[config.mk]
export PLATFORM = asap7
export DESIGN_NAME = shift_ser_ctrl_flat
export DESIGN_NICKNAME = d
export VERILOG_FILES = /design/src/rtl/shift_ser_pkg.sv /design/src/rtl/shift_ser_ctrl_if.sv /design/src/rtl/shift_reg_w.sv /design/src/rtl/shift_ser_ctrl.sv /design/src/flat_wrapper.sv
export SDC_FILE = /design/constraint.sdc
export NUM_CORES = 1
export LEC_CHECK = 0
export BUFFER_PORTS_ARGS = -buffer_cell BUFx2_ASAP7_75t_R
export CAP_MARGIN = 20
export CORE_ASPECT_RATIO = 1.2
export CORE_MARGIN = 1.2
export CORE_UTILIZATION = 40
export CORNER = TC
export DETAILED_ROUTE_END_ITERATION = 10
export GPL_ROUTABILITY_DRIVEN = 0
export PLACE_DENSITY = 0.73
export SLEW_MARGIN = 15
export SYNTH_ARGS = -nofsm -noshare
export SYNTH_HDL_FRONTEND = slang
export SYNTH_HIERARCHICAL = 1
export SYNTH_MINIMUM_KEEP_SIZE = 0
export SYNTH_SLANG_ARGS = --single-unit
[constraint.sdc]
# times in ps, capacitances in fF
create_clock -name clk -period 595 [get_ports clk]
set_input_delay 29.75 -clock clk [delete_from_list [all_inputs] [get_ports clk]]
set_output_delay 29.75 -clock clk [all_outputs]
set_load 2 [all_outputs]
[src/rtl/shift_ser_pkg.sv]
// Shared types and defaults for the serial-transmit controller.
// Holds the FSM state encoding and the counter-width helper.
package shift_ser_pkg;

    localparam int unsigned DEF_WIDTH      = 32'd16;
    localparam int unsigned DEF_GAP_CYCLES = 32'd1;

    typedef enum logic [1:0] {
        IDLE   = 2'd0,
        SHIFT  = 2'd1,
        PARITY = 2'd2,
        GAP    = 2'd3
    } state_e;

    // Bits needed to count 0..n-1, never less than one bit.
    function automatic int unsigned cnt_w(input int unsigned n);
        return (n <= 32'd2) ? 32'd1 : $clog2(n);
    endfunction

endpackage

[src/rtl/shift_ser_ctrl_if.sv]
// Producer-side word handshake plus serial-line outputs of shift_ser_ctrl.
interface shift_ser_ctrl_if
    import shift_ser_pkg::*;
#(
    parameter int unsigned WIDTH = DEF_WIDTH
);
    logic             inValid;
    logic             inReady;
    logic [WIDTH-1:0] inData;
    logic             abort;
    logic             serOut;
    logic             serValid;
    logic             frameStart;
    logic             frameEnd;
    logic             busy;

    modport master (
        output inValid, inData, abort,
        input  inReady, serOut, serValid, frameStart, frameEnd, busy
    );

    modport slave (
        input  inValid, inData, abort,
        output inReady, serOut, serValid, frameStart, frameEnd, busy
    );
endinterface

[src/rtl/shift_reg_w.sv]
// WIDTH-bit load/shift register: load beats shift, shift is left by one with zero fill.
module shift_reg_w #(
    parameter int unsigned WIDTH = 16
) (
    input  logic             clk,
    input  logic             rst,
    input  logic             load,
    input  logic             shift_en,
    input  logic [WIDTH-1:0] d,
    output logic             msb
);
    logic [WIDTH-1:0] data_d;
    logic [WIDTH-1:0] data_q;

    // Next register value: load, shift or hold.
    always_comb begin
        data_d = data_q;
        if (load) begin
            data_d = d;
        end else if (shift_en) begin
            data_d = {data_q[WIDTH-2:0], 1'b0};
        end else begin
            data_d = data_q;
        end
    end

    // Register storage.
    always_ff @(posedge clk or negedge rst) begin
        if (!rst) begin
            data_q <= {WIDTH{1'b0}};
        end else begin
            data_q <= data_d;
        end
    end

    assign msb = data_q[WIDTH-1];
endmodule

[src/rtl/shift_ser_ctrl.sv]
// Serial-transmit controller: accepts a word, shifts it out MSB first with frame markers.
// Define PARITY_EN to append an even-parity bit after the data bits.
module shift_ser_ctrl
    import shift_ser_pkg::*;
#(
    parameter int unsigned WIDTH      = DEF_WIDTH,
    parameter int unsigned GAP_CYCLES = DEF_GAP_CYCLES
) (
    input  logic              clk,
    input  logic              rst,
    shift_ser_ctrl_if.slave   bus
);
    localparam int unsigned        CNT_W    = cnt_w(WIDTH);
    localparam int unsigned        GAP_W    = cnt_w(GAP_CYCLES + 32'd1);
    localparam logic [CNT_W-1:0]   LAST_BIT = CNT_W'(WIDTH - 32'd1);
    localparam logic [GAP_W-1:0]   LAST_GAP = GAP_W'((GAP_CYCLES == 32'd0) ? 32'd0 : GAP_CYCLES - 32'd1);
    localparam state_e             POST_FRAME = (GAP_CYCLES == 32'd0) ? IDLE : GAP;
`ifdef PARITY_EN
    localparam state_e             POST_DATA  = PARITY;
`else
    localparam state_e             POST_DATA  = POST_FRAME;
`endif

    state_e             state_d, state_q;
    logic [CNT_W-1:0]   cnt_d, cnt_q;
    logic [GAP_W-1:0]   gap_d, gap_q;
    logic               load_s;
    logic               shift_s;
    logic [WIDTH-1:0]   load_data_s;
    logic               msb_s;
`ifdef PARITY_EN
    logic               par_d, par_q;
`endif

    shift_reg_w #(.WIDTH(WIDTH)) u_sreg (
        .clk      (clk),
        .rst      (rst),
        .load     (load_s),
        .shift_en (shift_s),
        .d        (load_data_s),
        .msb      (msb_s)
    );

    // Next-state, counter and register-control logic; abort clears everything back to IDLE.
    always_comb begin
        state_d     = state_q;
        cnt_d       = cnt_q;
        gap_d       = gap_q;
        load_s      = 1'b0;
        shift_s     = 1'b0;
        load_data_s = {WIDTH{1'b0}};
`ifdef PARITY_EN
        par_d       = par_q;
`endif
        if (bus.abort) begin
            if (state_q != IDLE) begin
                state_d = IDLE;
                cnt_d   = {CNT_W{1'b0}};
                gap_d   = {GAP_W{1'b0}};
                load_s  = 1'b1;
`ifdef PARITY_EN
                par_d   = 1'b0;
`endif
            end else begin
                state_d = IDLE;
            end
        end else begin
            case (state_q)
                IDLE: begin
                    if (bus.inValid) begin
                        state_d     = SHIFT;
                        cnt_d       = {CNT_W{1'b0}};
                        load_s      = 1'b1;
                        load_data_s = bus.inData;
`ifdef PARITY_EN
                        par_d       = ^bus.inData;
`endif
                    end else begin
                        state_d = IDLE;
                    end
                end
                SHIFT: begin
                    shift_s = 1'b1;
                    if (cnt_q == LAST_BIT) begin
                        state_d = POST_DATA;
                        cnt_d   = {CNT_W{1'b0}};
                        gap_d   = {GAP_W{1'b0}};
                    end else begin
                        cnt_d = cnt_q + {{(CNT_W-1){1'b0}}, 1'b1};
                    end
                end
                PARITY: begin
                    state_d = POST_FRAME;
                    gap_d   = {GAP_W{1'b0}};
                end
                GAP: begin
                    if (gap_q == LAST_GAP) begin
                        state_d = IDLE;
                        gap_d   = {GAP_W{1'b0}};
                    end else begin
                        gap_d = gap_q + {{(GAP_W-1){1'b0}}, 1'b1};
                    end
                end
                default: begin
                    state_d = IDLE;
                end
            endcase
        end
    end

    // State, counters and parity bit.
    always_ff @(posedge clk or negedge rst) begin
        if (!rst) begin
            state_q <= IDLE;
            cnt_q   <= {CNT_W{1'b0}};
            gap_q   <= {GAP_W{1'b0}};
`ifdef PARITY_EN
            par_q   <= 1'b0;
`endif
        end else begin
            state_q <= state_d;
            cnt_q   <= cnt_d;
            gap_q   <= gap_d;
`ifdef PARITY_EN
            par_q   <= par_d;
`endif
        end
    end

    // Serial outputs decoded purely from registered state.
    always_comb begin
        bus.serOut     = 1'b0;
        bus.serValid   = 1'b0;
        bus.frameStart = 1'b0;
        bus.frameEnd   = 1'b0;
        case (state_q)
            SHIFT: begin
                bus.serOut     = msb_s;
                bus.serValid   = 1'b1;
                bus.frameStart = (cnt_q == {CNT_W{1'b0}});
`ifdef PARITY_EN
                bus.frameEnd   = 1'b0;
`else
                bus.frameEnd   = (cnt_q == LAST_BIT);
`endif
            end
`ifdef PARITY_EN
            PARITY: begin
                bus.serOut     = par_q;
                bus.serValid   = 1'b1;
                bus.frameEnd   = 1'b1;
            end
`endif
            default: begin
                bus.serOut     = 1'b0;
                bus.serValid   = 1'b0;
            end
        endcase
    end

    // inReady also drops while reset is held, before any edge.
    assign bus.inReady = (state_q == IDLE) && rst;
    assign bus.busy    = (state_q != IDLE);
endmodule

[src/flat_wrapper.sv]
// flat-port wrapper written by rule: the top's interface ports become plain ports
module shift_ser_ctrl_flat import shift_ser_pkg::*;
#(
    parameter int unsigned WIDTH      = DEF_WIDTH,
    parameter int unsigned GAP_CYCLES = DEF_GAP_CYCLES
)
  (clk, rst, bus_inValid, bus_inData, bus_abort, bus_inReady, bus_serOut, bus_serValid, bus_frameStart, bus_frameEnd, bus_busy);
  shift_ser_ctrl_if #(.WIDTH(WIDTH)) bus_i ();
  input  logic clk;
  input  logic rst;
  input wire logic [$bits(bus_i.inValid)-1:0] bus_inValid;
  input wire logic [$bits(bus_i.inData)-1:0] bus_inData;
  input wire logic [$bits(bus_i.abort)-1:0] bus_abort;
  output wire logic [$bits(bus_i.inReady)-1:0] bus_inReady;
  output wire logic [$bits(bus_i.serOut)-1:0] bus_serOut;
  output wire logic [$bits(bus_i.serValid)-1:0] bus_serValid;
  output wire logic [$bits(bus_i.frameStart)-1:0] bus_frameStart;
  output wire logic [$bits(bus_i.frameEnd)-1:0] bus_frameEnd;
  output wire logic [$bits(bus_i.busy)-1:0] bus_busy;
  assign bus_i.inValid = bus_inValid;
  assign bus_i.inData = bus_inData;
  assign bus_i.abort = bus_abort;
  assign bus_inReady = bus_i.inReady;
  assign bus_serOut = bus_i.serOut;
  assign bus_serValid = bus_i.serValid;
  assign bus_frameStart = bus_i.frameStart;
  assign bus_frameEnd = bus_i.frameEnd;
  assign bus_busy = bus_i.busy;
  shift_ser_ctrl #(.WIDTH(WIDTH), .GAP_CYCLES(GAP_CYCLES)) u_core (.clk(clk), .rst(rst), .bus(bus_i));
endmodule
[asap7_excerpts/config.mk]
# Some lines of asap7/config.mk
# The design's config.mk overrides what is set with ?=.
export DONT_USE_CELLS          = *x1p*_ASAP7* *xp*_ASAP7*
export DONT_USE_CELLS          += SDF* ICG*
export IO_PLACER_H             ?= M4
export IO_PLACER_V             ?= M5
export PLACE_DENSITY ?= 0.60
export MIN_ROUTING_LAYER       ?= M2
export MIN_CLK_ROUTING_LAYER   ?= M4
export MAX_ROUTING_LAYER       ?= M7
[asap7_excerpts/tech.lef]
# Some lines of asap7/lef/asap7_tech_1x_201209.lef
LAYER M2
  TYPE ROUTING ;
  DIRECTION HORIZONTAL ;
  WIDTH 0.018 ;
  PITCH 0.045 0.036 ;
END M2
LAYER M3
  TYPE ROUTING ;
  DIRECTION VERTICAL ;
  PITCH 0.036 ;
  WIDTH 0.018 ;
END M3
LAYER M4
  TYPE ROUTING ;
  DIRECTION HORIZONTAL ;
  PITCH 0.048 ;
  WIDTH 0.024 ;
END M4
LAYER M5
  TYPE ROUTING ;
  DIRECTION VERTICAL ;
  PITCH 0.048 ;
  WIDTH 0.024 ;
END M5
LAYER M6
  TYPE ROUTING ;
  DIRECTION HORIZONTAL ;
  PITCH 0.064 ;
  WIDTH 0.032 ;
END M6
LAYER M7
  TYPE ROUTING ;
  DIRECTION VERTICAL ;
  PITCH 0.064 ;
  WIDTH 0.032 ;
  TYPE ROUTING ;
  DIRECTION VERTICAL ;
END M7
# Some lines of asap7/lef/asap7sc7p5t_28_R_1x_220121a.lef
SITE asap7sc7p5t
  CLASS CORE ;
  SIZE 0.054 BY 0.270 ;
END asap7sc7p5t
[asap7_excerpts/setRC.tcl]
# Some lines of asap7/setRC.tcl
# kohm/um and fF/um, for estimates until the routed wires are extracted.
set_layer_rc -layer M2 -resistance 4.62311E-02 -capacitance 1.84542E-01
set_layer_rc -layer M3 -resistance 3.63251E-02 -capacitance 1.53955E-01
set_layer_rc -layer M4 -resistance 2.03083E-02 -capacitance 1.89434E-01
set_layer_rc -layer M5 -resistance 1.93005E-02 -capacitance 1.71593E-01
set_layer_rc -layer M6 -resistance 1.18619E-02 -capacitance 1.76146E-01
set_layer_rc -layer M7 -resistance 1.25311E-02 -capacitance 1.47030E-01
set_wire_rc -signal -resistance 3.23151E-02 -capacitance 1.73323E-01
set_wire_rc -clock -resistance 5.13971E-02 -capacitance 1.44549E-01
[asap7_excerpts/cells.lib]
/* Parts of the Liberty data used for synthesis and timing (excerpt, values as in the source).
   Cells: for some kinds of gate, the type with the most total area after synthesis of run 1. Some
   cells of the worst setup path after layout of run 1 are included. Delay tables are given for some
   arcs of that path. Further tables are examples, with their first few index points only. All files
   have the units and conditions of the first. Other cells, attributes and tables are omitted. */
/* asap7/lib/NLDM/asap7sc7p5t_INVBUF_RVT_TT_nldm_220122.lib.gz */
library (asap7sc7p5t_INVBUF_RVT_TT_nldm_211120) {
  delay_model : table_lookup;
  capacitive_load_unit (1,ff);
  leakage_power_unit : "1pW";
  time_unit : "1ps";
  voltage_unit : "1V";
  nom_temperature : 25;
  nom_voltage : 0.7;
  operating_conditions (PVT_0P7V_25C) {
    process : 1;
    temperature : 25;
    voltage : 0.7;
  }
  lu_table_template (delay_template_7x7_x1) {
    variable_1 : input_net_transition;
    variable_2 : total_output_net_capacitance;
  }
  cell (INVx4_ASAP7_75t_R) {
    area : 0.08748;
    pin (Y) {
      direction : output;
      function : "!A";
      max_capacitance : 184.32;
      timing () {
        related_pin : "A";
        timing_sense : negative_unate;
        timing_type : combinational;
        cell_fall (delay_template_7x7_x1) {
          index_1 ("5, 10, 20, 40, 80, 160, 320");
          index_2 ("2.88, 5.76, 11.52, 23.04, 46.08, 92.16, 184.32");
          values ( \
            "5.77387, 8.1719, 12.8876, 22.3056, 41.0858, 78.6737, 153.832", \
            "7.3937, 9.92727, 14.6436, 24.0479, 42.7903, 80.4096, 155.504", \
            "9.68742, 13.0611, 18.2537, 27.7135, 46.4989, 84.037, 159.265", \
            "12.6876, 17.405, 24.3913, 34.9901, 53.5655, 91.2315, 166.59", \
            "16.5167, 23.0462, 32.7445, 46.9008, 68.0923, 105.41, 180.271", \
            "21.3209, 30.2569, 43.6063, 62.9161, 92.1205, 134.655, 209.699", \
            "26.8802, 39.1896, 57.7266, 84.6504, 124.323, 182.389, 268.219" \
          );
        }
      }
    }
    pin (A) {
      direction : input;
      capacitance : 2.33645;
    }
  }
}
/* asap7/lib/NLDM/asap7sc7p5t_OA_RVT_TT_nldm_211120.lib.gz */
library (asap7sc7p5t_OA_RVT_TT_nldm_211120) {
  cell (OA211x2_ASAP7_75t_R) {
    area : 0.11664;
    leakage_power () {
      value : 158.446;
    }
    pin (Y) {
      direction : output;
      function : "(A1 * B * C) + (A2 * B * C)";
      max_capacitance : 92.16;
    }
    pin (A1) {
      direction : input;
      capacitance : 0.488092;
    }
    pin (A2) {
      direction : input;
      capacitance : 0.516908;
    }
    pin (B) {
      direction : input;
      capacitance : 0.393812;
    }
    pin (C) {
      direction : input;
      capacitance : 0.404454;
    }
  }
}
/* asap7/lib/NLDM/asap7sc7p5t_SEQ_RVT_TT_nldm_220123.lib */
library (asap7sc7p5t_SEQ_RVT_TT_nldm_220123) {
  power_lut_template (passive_power_template_7x1) {
    variable_1 : input_transition_time;
  }
  cell (DFFASRHQNx1_ASAP7_75t_R) {
    area : 0.37908;
    leakage_power () {
      value : 288.555;
    }
    pin (QN) {
      direction : output;
      function : "IQN";
      max_capacitance : 46.08;
    }
    pin (CLK) {
      direction : input;
      capacitance : 0.462899;
      internal_power () {
        when : "(!D * !RESETN * !SETN * !QN)";
        rise_power (passive_power_template_7x1) {
          index_1 ("5, 10, 20");
          values ( \
            "0.267014, 0.264108, 0.259228" \
          );
        }
      }
    }
    pin (D) {
      direction : input;
      capacitance : 0.561679;
    }
    pin (RESETN) {
      direction : input;
      capacitance : 0.73979;
    }
    pin (SETN) {
      direction : input;
      capacitance : 1.07945;
    }
    ff (IQN,IQNN) {
      clear : "!SETN";
      clocked_on : "CLK";
      next_state : "!D";
      preset : "!RESETN";
    }
  }
}
/* asap7/lib/NLDM/asap7sc7p5t_SIMPLE_RVT_TT_nldm_211120.lib.gz */
library (asap7sc7p5t_SIMPLE_RVT_TT_nldm_211120) {
  lu_table_template (delay_template_7x7_x1) {
    variable_1 : input_net_transition;
    variable_2 : total_output_net_capacitance;
  }
  cell (AND2x2_ASAP7_75t_R) {
    area : 0.08748;
    leakage_power () {
      value : 149.786;
    }
    pin (Y) {
      direction : output;
      function : "(A * B)";
      max_capacitance : 92.16;
    }
    pin (A) {
      direction : input;
      capacitance : 0.483326;
    }
    pin (B) {
      direction : input;
      capacitance : 0.526322;
    }
  }
  cell (AND4x2_ASAP7_75t_R) {
    area : 0.11664;
    pin (Y) {
      direction : output;
      function : "(A * B * C * D)";
      max_capacitance : 92.16;
      timing () {
        related_pin : "A";
        timing_sense : positive_unate;
        timing_type : combinational;
        cell_rise (delay_template_7x7_x1) {
          index_1 ("5, 10, 20, 40, 80, 160, 320");
          index_2 ("1.44, 2.88, 5.76, 11.52, 23.04, 46.08, 92.16");
          values ( \
            "32.781, 37.4793, 45.1791, 58.1731, 81.8767, 127.812, 219.11", \
            "33.7858, 38.5448, 46.2172, 59.23, 82.975, 128.907, 220.199", \
            "36.3414, 41.0881, 48.7521, 61.7787, 85.5139, 131.456, 222.754", \
            "42.2259, 46.9299, 54.574, 67.6223, 91.3509, 137.3, 228.606", \
            "51.1728, 55.9796, 63.7898, 76.9806, 100.775, 146.751, 238.056", \
            "64.2386, 69.2081, 76.9927, 90.1852, 114.16, 160.396, 251.738", \
            "82.1692, 87.5364, 95.6727, 108.818, 132.772, 179.23, 271.212" \
          );
        }
      }
    }
    pin (A) {
      direction : input;
      capacitance : 0.594102;
    }
    pin (B) {
      direction : input;
      capacitance : 0.551155;
    }
    pin (C) {
      direction : input;
      capacitance : 0.548683;
    }
    pin (D) {
      direction : input;
      capacitance : 0.565816;
    }
  }
  cell (NAND2x1_ASAP7_75t_R) {
    area : 0.08748;
    leakage_power () {
      value : 91.2355;
    }
    pin (Y) {
      direction : output;
      function : "(!A) + (!B)";
      max_capacitance : 46.08;
    }
    pin (A) {
      direction : input;
      capacitance : 0.990183;
    }
    pin (B) {
      direction : input;
      capacitance : 0.990331;
    }
  }
}
After elaboration in Yosys (flattened, before gate mapping)

Cells that the tools add are included.

Add/subtract/negate cells: 2
Eq/ne operators: 8
Multiplexer cells: 29
Reductions and logical operators: 10

Operators by type and width:

| operator                                              | number |
|---|---|
| two-way mux 16 bit                                    | 5 |
| two-way mux 4 bit                                     | 4 |
| two-way mux 1 bit                                     | 14 |
| case mux 2 bit (4 select lines)                       | 1 |
| case mux 4 bit (2 select lines)                       | 1 |
| two-way mux 2 bit                                     | 3 |
| inequality test 3 bit, second input constant          | 2 |
| AND reduction 3 bit                                   | 2 |
| adder 4 x 1 -> 4 bit, second input constant           | 1 |
| equality test 2 bit, second input constant            | 2 |
| equality test 4 bit, second input constant            | 1 |
| logical NOT 4 bit                                     | 1 |
| nonzero test 2 bit                                    | 2 |
| nonzero test 4 bit                                    | 1 |
| inequality test 3 x 2 -> 1 bit, second input constant | 1 |
| case mux 1 bit (3 select lines)                       | 1 |
| nonzero test 3 bit                                    | 1 |
| equality test 2 x 1 -> 1 bit, second input constant   | 1 |
| logical NOT 2 bit                                     | 1 |
| inequality test 2 x 1 -> 1 bit, second input constant | 1 |
| AND reduction 2 bit                                   | 1 |
| adder 1 bit, second input constant                    | 1 |
| logical AND 1 bit                                     | 1 |

Register bits: 23
Input bits: 20
Output and inout port bits: 6
Logic and storage cells: 53

Longest topological paths before layout

Gate-level depths: netlist of run 1.

Word-level depth: 5
Gate-level depth with buffers: 8

Hierarchy

Netlist of run 1, hierarchy kept.

By module, submodules not included:

| module         | instances | cells each | area each (um^2) | seq. area each (um^2) |
|---|---|---|---|---|
| shift_reg_w    | 1         | 85         | 12.087           | 6.065 |
| shift_ser_ctrl | 1         | 63         | 7.625            | 2.274 |

Least setup slack after synthesis of run 1

No wires, ideal clock.

Path type: register to register
Start: register u_core.state_q[1]
End: register u_core.u_sreg.data_q[10]
Library setup time: 8.4 ps
Data arrival time: 263.2 ps
Setup slack: 323.4 ps
Cell stages (with the launch flop): 8
Period minus slack after synthesis: 271.6 ps
Cells stage by stage: DFFASRHQNx1 -> BUFx6f -> AND4x2 -> AO21x1 -> INVx4 -> BUFx6f -> OA211x2 -> AO21x2

Longest elaborated chain between the ends: 4
Elaborated cells between the ends (all ways): 12

RTL lines:

| item                                                            | RTL line                                   | source |
|---|---|---|
| from (decl)                                                     | shift_ser_ctrl.sv:24                       | `state_e state_d, state_q;` |
| from (signal assigned)                                          | shift_ser_ctrl.sv:121                      | `state_q <= state_d;` |
| logical NOT 2 bit / nonzero test 2 bit (equally long branches)  | shift_ser_ctrl.sv:68, shift_ser_ctrl.sv:56 |  |
| two-way mux 1 bit, on equally long branches                     | shift_ser_ctrl.sv:68, shift_ser_ctrl.sv:56 |  |
| two-way mux 1 bit *                                             | shift_ser_ctrl.sv:55                       | `if (bus.abort) begin` |
| net u_core.load_s                                               | shift_ser_ctrl.sv:27                       | `logic load_s;` |
| two-way mux 16 bit / nonzero test 2 bit (equally long branches) | -                                          |  |
| to (signal assigned)                                            | shift_reg_w.sv:30                          | `data_q <= {WIDTH{1'b0}};` |
| to (signal assigned)                                            | shift_reg_w.sv:32                          | `data_q <= data_d;` |
| to (decl)                                                       | shift_reg_w.sv:13                          | `logic [WIDTH-1:0] data_q;` |

Mark *: on every way through the listed nets, which the timed path passes. The rest lies on a longest branch.
A chain may end at the register's enable or synchronous reset.

Final worst setup path of run 1

Start: register u_core.state_q[1]
End: register u_core.u_sreg.data_q[9]

Same word-level chain as after synthesis.

Cells and area after synthesis of run 1, for the excerpt's cell types

Cells by type:

| cell                          | number | area of all instances (um^2) |
|---|---|---|
| DFFASRHQNx1                   | 22     | 8.340 |
| OA211x2                       | 15     | 1.750 |
| NAND2x1                       | 18     | 1.575 |
| AND2x2                        | 17     | 1.487 |
| AND4x2                        | 1      | 0.117 |
| INVx4                         | 1      | 0.087 |
| types not in the excerpt (19) | 74     | 6.357 |
| total                         | 148    | 19.712 |

Worst setup path after layout of run 1, arc by arc

Extracted parasitics: loads include the wires, and delays are computed at the effective capacitance, not at the whole load.

Path type: register to register
Launch clock arrival: 48.0 ps

Arc by arc:

| cell        | arc       | edges        | input wire delay (ps) | input transition (ps) | fanout | load (fF) | arc delay (ps) | arrival at the output (ps) |
|---|---|---|---|---|---|---|---|---|
| DFFASRHQNx1 | CLK to QN | rise to rise | 0.0                   | 37.7                  | 10     | 9.85      | 105.8          | 153.8 |
| AND4x2      | A to Y    | rise to rise | 1.3                   | 101.8                 | 17     | 11.38     | 79.2           | 234.2 |
| AO21x1      | B to Y    | rise to rise | 0.4                   | 63.6                  | 16     | 13.25     | 75.4           | 310.0 |
| INVx4       | A to Y    | rise to fall | 1.4                   | 125.6                 | 17     | 10.05     | 35.1           | 346.5 |
| OA211x2     | C to Y    | fall to fall | 1.8                   | 47.6                  | 1      | 0.65      | 50.2           | 398.5 |
| AO21x2      | B to Y    | fall to fall | 0.0                   | 13.0                  | 1      | 0.80      | 25.8           | 424.4 |

Data arrival time: 424.4 ps
Data required time: 642.2 ps
Setup slack: 217.7 ps

==> results of run 1 <==
## sequential cells by signal, summed over array words and instances, names as in the netlist
| signal | cells |
|---|---|
| u_core/u_sreg/data_q | 16 |
| u_core/cnt_q | 4 |
| u_core/state_q | 2 |
## what timing repair did
item | 4_1_cts | 5_1_grt
hold endpoints to repair | 24 | 0
endpoints found under the setup margin | 0 | 0
setup buffers | 0 | 0
hold buffers | 3 | 0
## metal layers
metal | part of all wire [%] | track usage, % | vias up
M7 | 0 | 0 | -
M6 | 0 | 0 | 0
M5 | 5.6 | 2.42 | 0
M4 | 8.8 | 1.71 | 15
M3 | 46 | 9.27 | 79
M2 | 40 | 11.3 | 772
M1 | - | - | 550
## logic make-up (layout without fill, tap and decap cells)
kind of cell           count (synthesis)  count (layout)  synth area share, %
buffers and inverters                 31              54                 10.7
flip-flops                            22              22                 42.3
AO/OA/AOI/OAI                         48              48                 25.8
other                                  2              22                0.444
AND/OR/NAND/NOR                       45              45                 20.7
## layout make-up
type	instances	area (µm²)	share of cell area (%)
Multi-Input combinational cell	93	9.17	38.9
Tap cell	54	1.57	6.67
Timing Repair Buffer	28	2.04	8.65
Tie cell	22	0.962	4.08
Sequential cell	22	8.34	35.3
Inverter	22	1.12	4.76
Clock buffer	4	0.394	1.67
## report_power, final
group / switching (mW) / internal (mW)
Clock: 0.0136 / 0.0109
Combinational: 0.0154 / 0.0197
Sequential: 0.00842 / 0.0428
## worst min path at each step
stage	to	from	slack, ps	depth (start not counted)
2_1_floorplan	u_core/cnt_q[0]$_DFFE_PN0P_	rst	9	0
3_3_place_gp	u_core/cnt_q[3]$_DFFE_PN0P_	rst	49	1
3_5_place_dp	u_core/cnt_q[3]$_DFFE_PN0P_	rst	50	1
4_1_cts	u_core/cnt_q[0]$_DFFE_PN0P_	rst	4	2
5_1_grt	u_core/cnt_q[3]$_DFFE_PN0P_	rst	5	2
6_report	u_core/cnt_q[3]$_DFFE_PN0P_	rst	4	2
## cells in the final DEF, fill, tap and decap left out, types with 2 or more instances in the layout
master                   count
OAI21x1_ASAP7_75t_R          4
OA21x2_ASAP7_75t_R           9
AND3x1_ASAP7_75t_R           2
TIEHIx1_ASAP7_75t_R         22
DFFASRHQNx1_ASAP7_75t_R     22
AO21x1_ASAP7_75t_R          10
INVx5_ASAP7_75t_R            2
AND2x2_ASAP7_75t_R          17
AO21x2_ASAP7_75t_R           8
OR3x1_ASAP7_75t_R            2
BUFx2_ASAP7_75t_R           31
INVx1_ASAP7_75t_R           19
OA211x2_ASAP7_75t_R         15
NAND2x1_ASAP7_75t_R         18
## through the flow
| stage | worst slack, ps | hold slack [ps] |
|---|---|---|
| floorplan | 323 | 8.59 |
| global placement | 226 | 49.0 |
| detailed placement | 221 | 49.6 |
| CTS | 218 | 4.24 |
| global route | 204 | 5.03 |
| finish | 218 | 3.59 |
## worst reg2reg max path, delay by kind of cell, from the launching register on
family	cells	stage delay, ps
AO/OA/AOI/OAI	3	154
buffers and inverters	1	36
flip-flops	1	106
AND/OR/NAND/NOR	1	80
==> results.toml, run 1 <==
[route]
vias = 1416
routed_via_density = 5.78
drt_first_iter_violations = 25
remaining_drc_errors = 0
m3_wirelength_um = 155
dr.pass1.iters = 2
route.antenna.remaining_nets = 0
detailroute.wirelength.m4_um = 30
post_drt_wl_per_cell_um = 1.39
wl_um = 340
detail_route.wirelength.m2_um = 135

[logic_synthesis]
synth.area.top_cells = "DFFASRHQNx1_ASAP7_75t_R, OA211x2_ASAP7_75t_R, NAND2x1_ASAP7_75t_R"
synthesis.area_per_instance_um2 = 0.133
post_synth_instance_area_um2 = 19.7
yosysSeqAreaShare_pct = 42.3
synth_seq_cells = 22
ys_async_sr_fraction_pct = 100
synth_ff_type = "DFFASRHQNx1_ASAP7_75t_R"
synth_most_common_cell = "DFFASRHQNx1_ASAP7_75t_R"
synth_warnings = 34
postSynthCellCount = 148
synth.cells.most_frequent = "DFFASRHQNx1_ASAP7_75t_R, INVx1_ASAP7_75t_R, NAND2x1_ASAP7_75t_R"
synth.lib_cells_used.distinct = 25
netlist.area_leader.share_pct = 42.3
synth.largest_area_cell = "DFFASRHQNx1_ASAP7_75t_R"

[global_routing]
gr-total-overflow = 0
maximum_number_of_pins_on_one_net_before_global_route_repair = 33
grt_usage_pct = 5.03
grt_pass1_wl_um = 572
grt_pass1_vias = 1319

[setup_path]
timing.critical_path.cells = "AND4x2 -> AO21x1 -> INVx4 -> OA211x2 -> AO21x2"
r2r-start = "u_core/state_q[1]$_DFFE_PN0P_"
setup.worst_path.end = "u_core/u_sreg/data_q[9]$_DFFE_PN0P_"
cp-start-kind = "flip-flop"
worst_ep_arrival_time_ps = 424
crit_type = "flip-flop to flip-flop"
ff2ff_setup_slack_ps = 218
cp.required_ps = 642
worst_setup_path_end_kind = "flip-flop"
crit_cells = 5
slowest_stage = "DFFASRHQNx1_ASAP7_75t_R"
worst-path-max-fanout = 17
worst_r2r_path_depth = 5
path_buf_inv = 1
timing.rr.end = "u_core/u_sreg/data_q[9]$_DFFE_PN0P_"
critPathLaunch = "u_core/state_q[1]$_DFFE_PN0P_"
crit_family = "compound AO/OA/AOI/OAI gates"
cpPeakStageDelay_ps = 106

[pwr]
leakagePower_nw = 16.4
worst_ir_drop_vdd_uv = 1110
power.density_mw_per_mm2 = 4690
power_mw = 0.111

[clock_network]
cts_buffer_depth = 2
cts.htree.levels = 1
clk_root_buffer_cell = "BUFx2_ASAP7_75t_R"
cts_resized = 0
cts_tree = "done"
clk_pin_slew_ps = 38
clock_sinks = 22
insertion_delay_ps = 49
cts_inserted_buffers = 3

[timing]
max_slew.worst_pin.slew_ps = 126
finalSetupViolations = 0
final.setup.tns_ps = 0
fin_crit_sh_pct = 63.4
final-max-slew-violation-count = 0
timing.fmax_mhz = 2650
timing.clock.skew_ps = 4.39
final_hold_viol_count = 0
period_minus_slack_ps = 377
grt_setup_unrepaired = "no"
worst_max_slew_margin_expressed_relative_to_the_limit_pct = 60.7

[floorplan]
die_area_um2 = 88.9
io_pins = 26
placement_rows = 27
die_boundary_width_um = 8.81
core_area_um2 = 46.1
chipHeight_um = 10.1
initial_utilization_pct = 42.8

[placement]
place.detailed.instances = 238
post_dp_cell_area_um2 = 23.0
port_buffers = 25
hpwl_um = 242

[layout]
final_net_count = 212
postLayoutCoreUtil_pct = 51.3
antenna-diode-count = 0
syn_to_final_growth_pct = 19.7
fillers = 259
instances_no_fill = 245
post_route_cells_drive_above_1_share_pct = 45.5
fin_area_um2 = 23.6

[outcome]
status = "completed"

[flow_run]
cap_viol_max_count = 0

[worst_hold_path]
hold_path.class = "input pin to async pin"
No activity file was read; power rests on OpenSTA's default activity.
==> run 2, diff against run 1 <==
Settings changed: PLACE_DENSITY 0.73 to 0.75.
Clock period 595 ps to 330 ps, I/O delays scaled along.
==> run 2 against run 1 <==
Clock-buffer cell count is 1 lower; register-to-register slack worse by 180 ps; critical path depth is 1 higher; hold slack worse by 0.76 ps; combinational power is 93% higher; flip-flop and latch count stayed put; total power is 77% higher; clock power is 49% higher; cell area is 6.2% higher; largest power group unchanged.
==> results.toml, run 2 (synthesis results as in run 1) <==
[clock_network]
insertion_delay_ps = 48
cts_inserted_buffers = 3
clk_root_buffer_cell = "BUFx2_ASAP7_75t_R"
cts.htree.levels = 1
cts_buffer_depth = 2
cts_tree = "done"
clk_pin_slew_ps = 41
clock_sinks = 22

[global_routing]
m4_usage_pct = 1.57
m3_layer_usage_reported_by_global_route_pct = 10.4
grt_usage_pct = 5.02
grt_pass1_vias = 1403
gr-total-overflow = 0
gr-usage-m2_pct = 10.4
busiest_layer = "M3"
maximum_number_of_pins_on_one_net_before_global_route_repair = 33
grt_pass1_wl_um = 571

[setup_path]
crit_type = "flip-flop to flip-flop"
cp-start-kind = "flip-flop"
worst_ep_arrival_time_ps = 338
worst-path-max-fanout = 32
cp.required_ps = 377
worst_setup_path_end_kind = "flip-flop"

[outcome]
status = "completed"

[layout]
antenna-diode-count = 0
layout_common_cells = "BUFx2_ASAP7_75t_R, DFFASRHQNx1_ASAP7_75t_R, TIEHIx1_ASAP7_75t_R"
syn_to_final_growth_pct = 27.1
instances_no_fill = 266
largest_registers = "u_core/u_sreg/data_q (16), u_core/cnt_q (4), u_core/state_q (2)"
largest_reg_by_ff_count = "u_core/u_sreg/data_q"
largest_register_ffs = 16
fillers = 271
most_frequent_standard_cell_in_the_layout_excluding_fill_and_tap_cells = "BUFx2_ASAP7_75t_R"
layout.area.seq_um2 = 8.34
post_route_cells_drive_above_1_share_pct = 50.9
multiInputGateArea_um2 = 9.17
final_net_count = 233

[floorplan]
initial_utilization_pct = 42.8
core_area_um2 = 46.1
placement_rows = 27
die_area_um2 = 88.9
io_pins = 26
chipHeight_um = 10.1
die_boundary_width_um = 8.81

[flow_run]
cap_viol_max_count = 0

[pwr]
power.density_mw_per_mm2 = 7830
leakagePower_nw = 17.8
worst_ir_drop_vdd_uv = 1980

[timing]
final.setup.tns_ps = 0
max_slew.worst_pin.slew_ps = 104
grt_setup_unrepaired = "no"
period_minus_slack_ps = 291
final_hold_viol_count = 0
final-max-slew-violation-count = 0
worst_max_slew_margin_expressed_relative_to_the_limit_pct = 67.4
timing.fmax_mhz = 3440
timing.clock.skew_ps = 4.45
fin_crit_sh_pct = 88.1
finalSetupViolations = 0

[route]
vias = 1449
route.antenna.remaining_nets = 0
wl_um = 342
dr.pass1.iters = 3
routed_via_density = 5.45
post_drt_wl_per_cell_um = 1.29
remaining_drc_errors = 0
drt_first_iter_violations = 21

[placement]
port_buffers = 25
place.detailed.instances = 240
hpwl_um = 233

[worst_hold_path]
hold_path.class = "input pin to async pin"
-- run 2: changes by cell type in the layout (fill, tap and decap cells not counted), sizes merged --
cell | previous run | this run
INV | 22 | 23
BUF | 32 | 52
-- run 2: worst max-delay path, stage by stage (launching register included) --
cell and delay (ps):
DFFASRHQNx1_ASAP7_75t_R 106, INVx5_ASAP7_75t_R 16, OR3x2_ASAP7_75t_R 49, INVx5_ASAP7_75t_R 31
NAND2x1_ASAP7_75t_R 14, OA211x2_ASAP7_75t_R 38, AO21x2_ASAP7_75t_R 26
-- run 2: path summary, 6_finish.rpt --
kind                                               startpoint                                   to  slack [ps]  cells after the start
worst max-delay path            u_core/state_q[1]$_DFFE_PN0P_  u_core/u_sreg/data_q[7]$_DFFE_PN0P_          39                      6
worst min-delay path                                      rst          u_core/cnt_q[3]$_DFFE_PN0P_           3                      3
min in group clk                                bus_inData[2]  u_core/u_sreg/data_q[2]$_DFFE_PN0P_          15                      4
worst min register to register    u_core/cnt_q[3]$_DFFE_PN0P_          u_core/cnt_q[3]$_DFFE_PN0P_          60                      1
max in group asynchronous                                 rst          u_core/cnt_q[1]$_DFFE_PN0P_         292                      3
worst max register to register  u_core/state_q[1]$_DFFE_PN0P_  u_core/u_sreg/data_q[7]$_DFFE_PN0P_          39                      6
-- run 2: cell type report --
type | count | share of cell area [%]
Clock buffer | 3 | 0.873
Clock inverter | 1 | 0.291
Inverter | 22 | 4.48
Multi-Input combinational cell | 93 | 36.6
Sequential cell | 22 | 33.3
Tap cell | 54 | 6.28
Tie cell | 22 | 3.84
Timing Repair Buffer | 49 | 14.4
-- run 2: per-layer routing --
metal / up-vias / routed length, µm / part of all wire (%)
M7: - / 0 / 0
M6: 0 / 0 / 0
M5: 0 / 13 / 3.8
M4: 14 / 27 / 7.9
M3: 74 / 166 / 49
M2: 769 / 134 / 39
M1: 592 / - / -
-- run 2: report_power, final --
group / internal [mW] / leakage (nW) / switching [mW]
Sequential: 0.0772 / 3.52 / 0.0151
Clock: 0.0108 / 0.281 / 0.0256
Combinational: 0.0389 / 14.0 / 0.0286
-- run 2: what timing repair did --
item | CTS | global route
hold buffers | 18 | 4
setup buffers | 0 | 0
gates resized for setup | 0 | 0
hold endpoints to repair | 37 | 4
-- run 2: through the flow --
| stage | utilization [%] | hold WS [ps] | power [mW] | cell area (µm²) | setup WS, ps |
|---|---|---|---|---|---|
| 2_1_floorplan | - | -4.66 | 0.151 | 20.6 | 58.4 |
| 3_3_place_gp | 50.3 | 35.1 | 0.158 | 23.2 | 52.2 |
| 3_5_place_dp | 50.3 | 35.1 | 0.158 | 23.2 | 49.7 |
| 4_1_cts | 53.8 | 0.0368 | 0.196 | 24.8 | 43.8 |
| 5_1_grt | 54.4 | 4.67 | 0.204 | 25.1 | 33.9 |
| 6_report | 54.4 | 2.83 | 0.196 | 25.1 | 39.3 |
==> run 3, diff against run 2 <==
Settings changed: CORE_UTILIZATION 40 to 51, CTS_CLUSTER_DIAMETER set to 10, PLACE_DENSITY 0.75 to 0.89.
==> run 3 against run 2 <==
Core utilization rose by 14 points; register-to-register slack barely moved; final cell count fell by 2.6%; critical path type unchanged; critical endpoint is now u_core/u_sreg/data_q[12]$_DFFE_PN0P_; largest cell class unchanged.
==> results.toml, run 3 (synthesis results as in run 1) <==
[pwr]
p_comb_share_pct = 33.3
power_mw = 0.205
leakagePower_nw = 17.9
share_clk_of_total_power_pct = 21.4
worst_ir_drop_vdd_uv = 5810
power.switching_mw = 0.0696
power.density_mw_per_mm2 = 8230
sequential_share_of_power_pct = 45.3
switching_share_pct = 33.9
p_int_mw = 0.136

[layout]
most_frequent_standard_cell_in_the_layout_excluding_fill_and_tap_cells = "BUFx2_ASAP7_75t_R"
largest_registers = "u_core/u_sreg/data_q (16), u_core/cnt_q (4), u_core/state_q (2)"
largest_reg_by_ff_count = "u_core/u_sreg/data_q"
layout_common_cells = "BUFx2_ASAP7_75t_R, DFFASRHQNx1_ASAP7_75t_R, TIEHIx1_ASAP7_75t_R"
syn_to_final_growth_pct = 26.4
antenna-diode-count = 0
postLayoutCoreUtil_pct = 68.5
post_route_cells_drive_above_1_share_pct = 50.7
fillers = 199
final_net_count = 232
largest_register_ffs = 16

[floorplan]
chipHeight_um = 9.21
die_area_um2 = 74.4
core_area_um2 = 36.4
placement_rows = 24
die_boundary_width_um = 8.08
initial_utilization_pct = 54.2
io_pins = 26

[setup_path]
cp-start-kind = "flip-flop"
worst_ep_arrival_time_ps = 338
crit_family = "flip-flops"
worst-path-max-fanout = 32
path_buf_inv = 2
worst_path_most_repeated_cell = "INVx5_ASAP7_75t_R"
slowest_stage = "DFFASRHQNx1_ASAP7_75t_R"
timing.critical_path.cells = "INVx5 -> OR3x2 -> INVx5 -> NAND2x1 -> OA211x2 -> AO21x2"
crit_type = "flip-flop to flip-flop"
cp.required_ps = 378
worst_setup_path_end_kind = "flip-flop"
cpPeakStageDelay_ps = 106

[clock_network]
cts_tree = "done"
cts_buffer_depth = 2
cts_inserted_buffers = 3
post-cts-setup-buffer-count = 0
cts.htree.levels = 1
insertion_delay_ps = 48
clk_root_buffer_cell = "BUFx2_ASAP7_75t_R"
clock_sinks = 22
clk_pin_slew_ps = 37

[timing]
max_slew.worst_pin.slew_ps = 101
finalSetupViolations = 0
grt_setup_unrepaired = "no"
fin_crit_sh_pct = 87.8
worst_max_slew_margin_expressed_relative_to_the_limit_pct = 68.5
final_hold_viol_count = 0
final.setup.tns_ps = 0
timing.clock.skew_ps = 4.17
period_minus_slack_ps = 290
timing.fmax_mhz = 3450
final-max-slew-violation-count = 0

[global_routing]
grt_pass1_wl_um = 584
grt_pass1_vias = 1375
grt_usage_pct = 5.94
maximum_number_of_pins_on_one_net_before_global_route_repair = 33
gr-total-overflow = 0

[worst_hold_path]
hold_path.class = "input pin to flip-flop"

[placement]
hpwl_um = 261
port_buffers = 25

[route]
post_drt_wl_per_cell_um = 1.45
detailroute.wirelength.m4_um = 25
routed_via_density = 5.90
wl_um = 375
remaining_drc_errors = 0
detail_route.wirelength.m2_um = 129
route.antenna.remaining_nets = 0
vias = 1528
drt_first_iter_violations = 52
dr.pass1.iters = 3
m3_wirelength_um = 198

[flow_run]
cap_viol_max_count = 0

[outcome]
status = "completed"
run 3: changes by cell type in the layout (fill, tap and decap cells not counted):
| cell | before | now |
|---|---|---|
| BUFx2_ASAP7_75t_R | 50 | 49 |
| BUFx8_ASAP7_75t_R | 0 | 1 |
| INVx3_ASAP7_75t_R | 1 | 0 |
run 3: per-layer routing:
layer	up-vias	share of wire (%)	GRT usage (%)
M4	20	6.7	2.06
M6	0	0	0
M2	839	34	11.5
M1	590	-	-
M3	79	53	12.2
M7	-	0	0
M5	0	5.6	3.09
run 3: final timing paths:
check	to	slack [ps]	cells past startpoint	start
hold / removal	u_core/state_q[0]$_DFFE_PN0P_	4	3	bus_inValid
hold reg to reg	u_core/cnt_q[3]$_DFFE_PN0P_	64	1	u_core/cnt_q[3]$_DFFE_PN0P_
min in group asynchronous	u_core/u_sreg/data_q[2]$_DFFE_PN0P_	9	3	rst
setup / recovery	u_core/u_sreg/data_q[12]$_DFFE_PN0P_	40	6	u_core/state_q[1]$_DFFE_PN0P_
setup reg to reg	u_core/u_sreg/data_q[12]$_DFFE_PN0P_	40	6	u_core/state_q[1]$_DFFE_PN0P_
max in group asynchronous	u_core/state_q[0]$_DFFE_PN0P_	293	3	rst
run 3: timing repair:
action | 4_1_cts | 5_1_grt
gates resized for setup | 0 | 0
endpoints found under the setup margin | 0 | 0
hold buffers | 11 | 10
hold endpoints to repair | 30 | 10
run 3: worst reg2reg max path, stage delays in order (launching register included):
cell	delay, ps
DFFASRHQNx1_ASAP7_75t_R	106
INVx5_ASAP7_75t_R	16
OR3x2_ASAP7_75t_R	49
INVx5_ASAP7_75t_R	35
NAND2x1_ASAP7_75t_R	21
OA211x2_ASAP7_75t_R	37
AO21x2_ASAP7_75t_R	26
run 3: cell type report:
class                   count  area, µm²  area share, %
multi-input cells          93       9.17           36.8
inverters                  22       1.12           4.51
flip-flops and latches     22       8.34           33.5
tie cells                  22      0.962           3.86
clock buffers               4      0.394           1.58
well taps                  48       1.40           5.62
repair buffers             48       3.53           14.2
run 3: power by group through the flow:
stage,clock network (mW),logic (mW),registers (mW)
after floorplan,0,0.0617,0.0895
after global placement,0,0.0624,0.0943
after detailed placement,0,0.0637,0.0949
after CTS,0.0444,0.0663,0.0927
after global routing,0.0465,0.0715,0.0936
final,0.0440,0.0683,0.0929
run 3: stage by stage:
step                      hold WS (ps)  cell area (µm²)  cells  setup WS [ps]
after global routing              1.57             24.9    259           35.5
after detailed placement          34.9             23.0    234           48.8
after floorplan                  -4.66             20.6    168           58.4
after CTS                        0.325             24.2    249           45.8
after global placement            34.6             23.0    234           53.2
final                             4.38             24.9    259           40.2
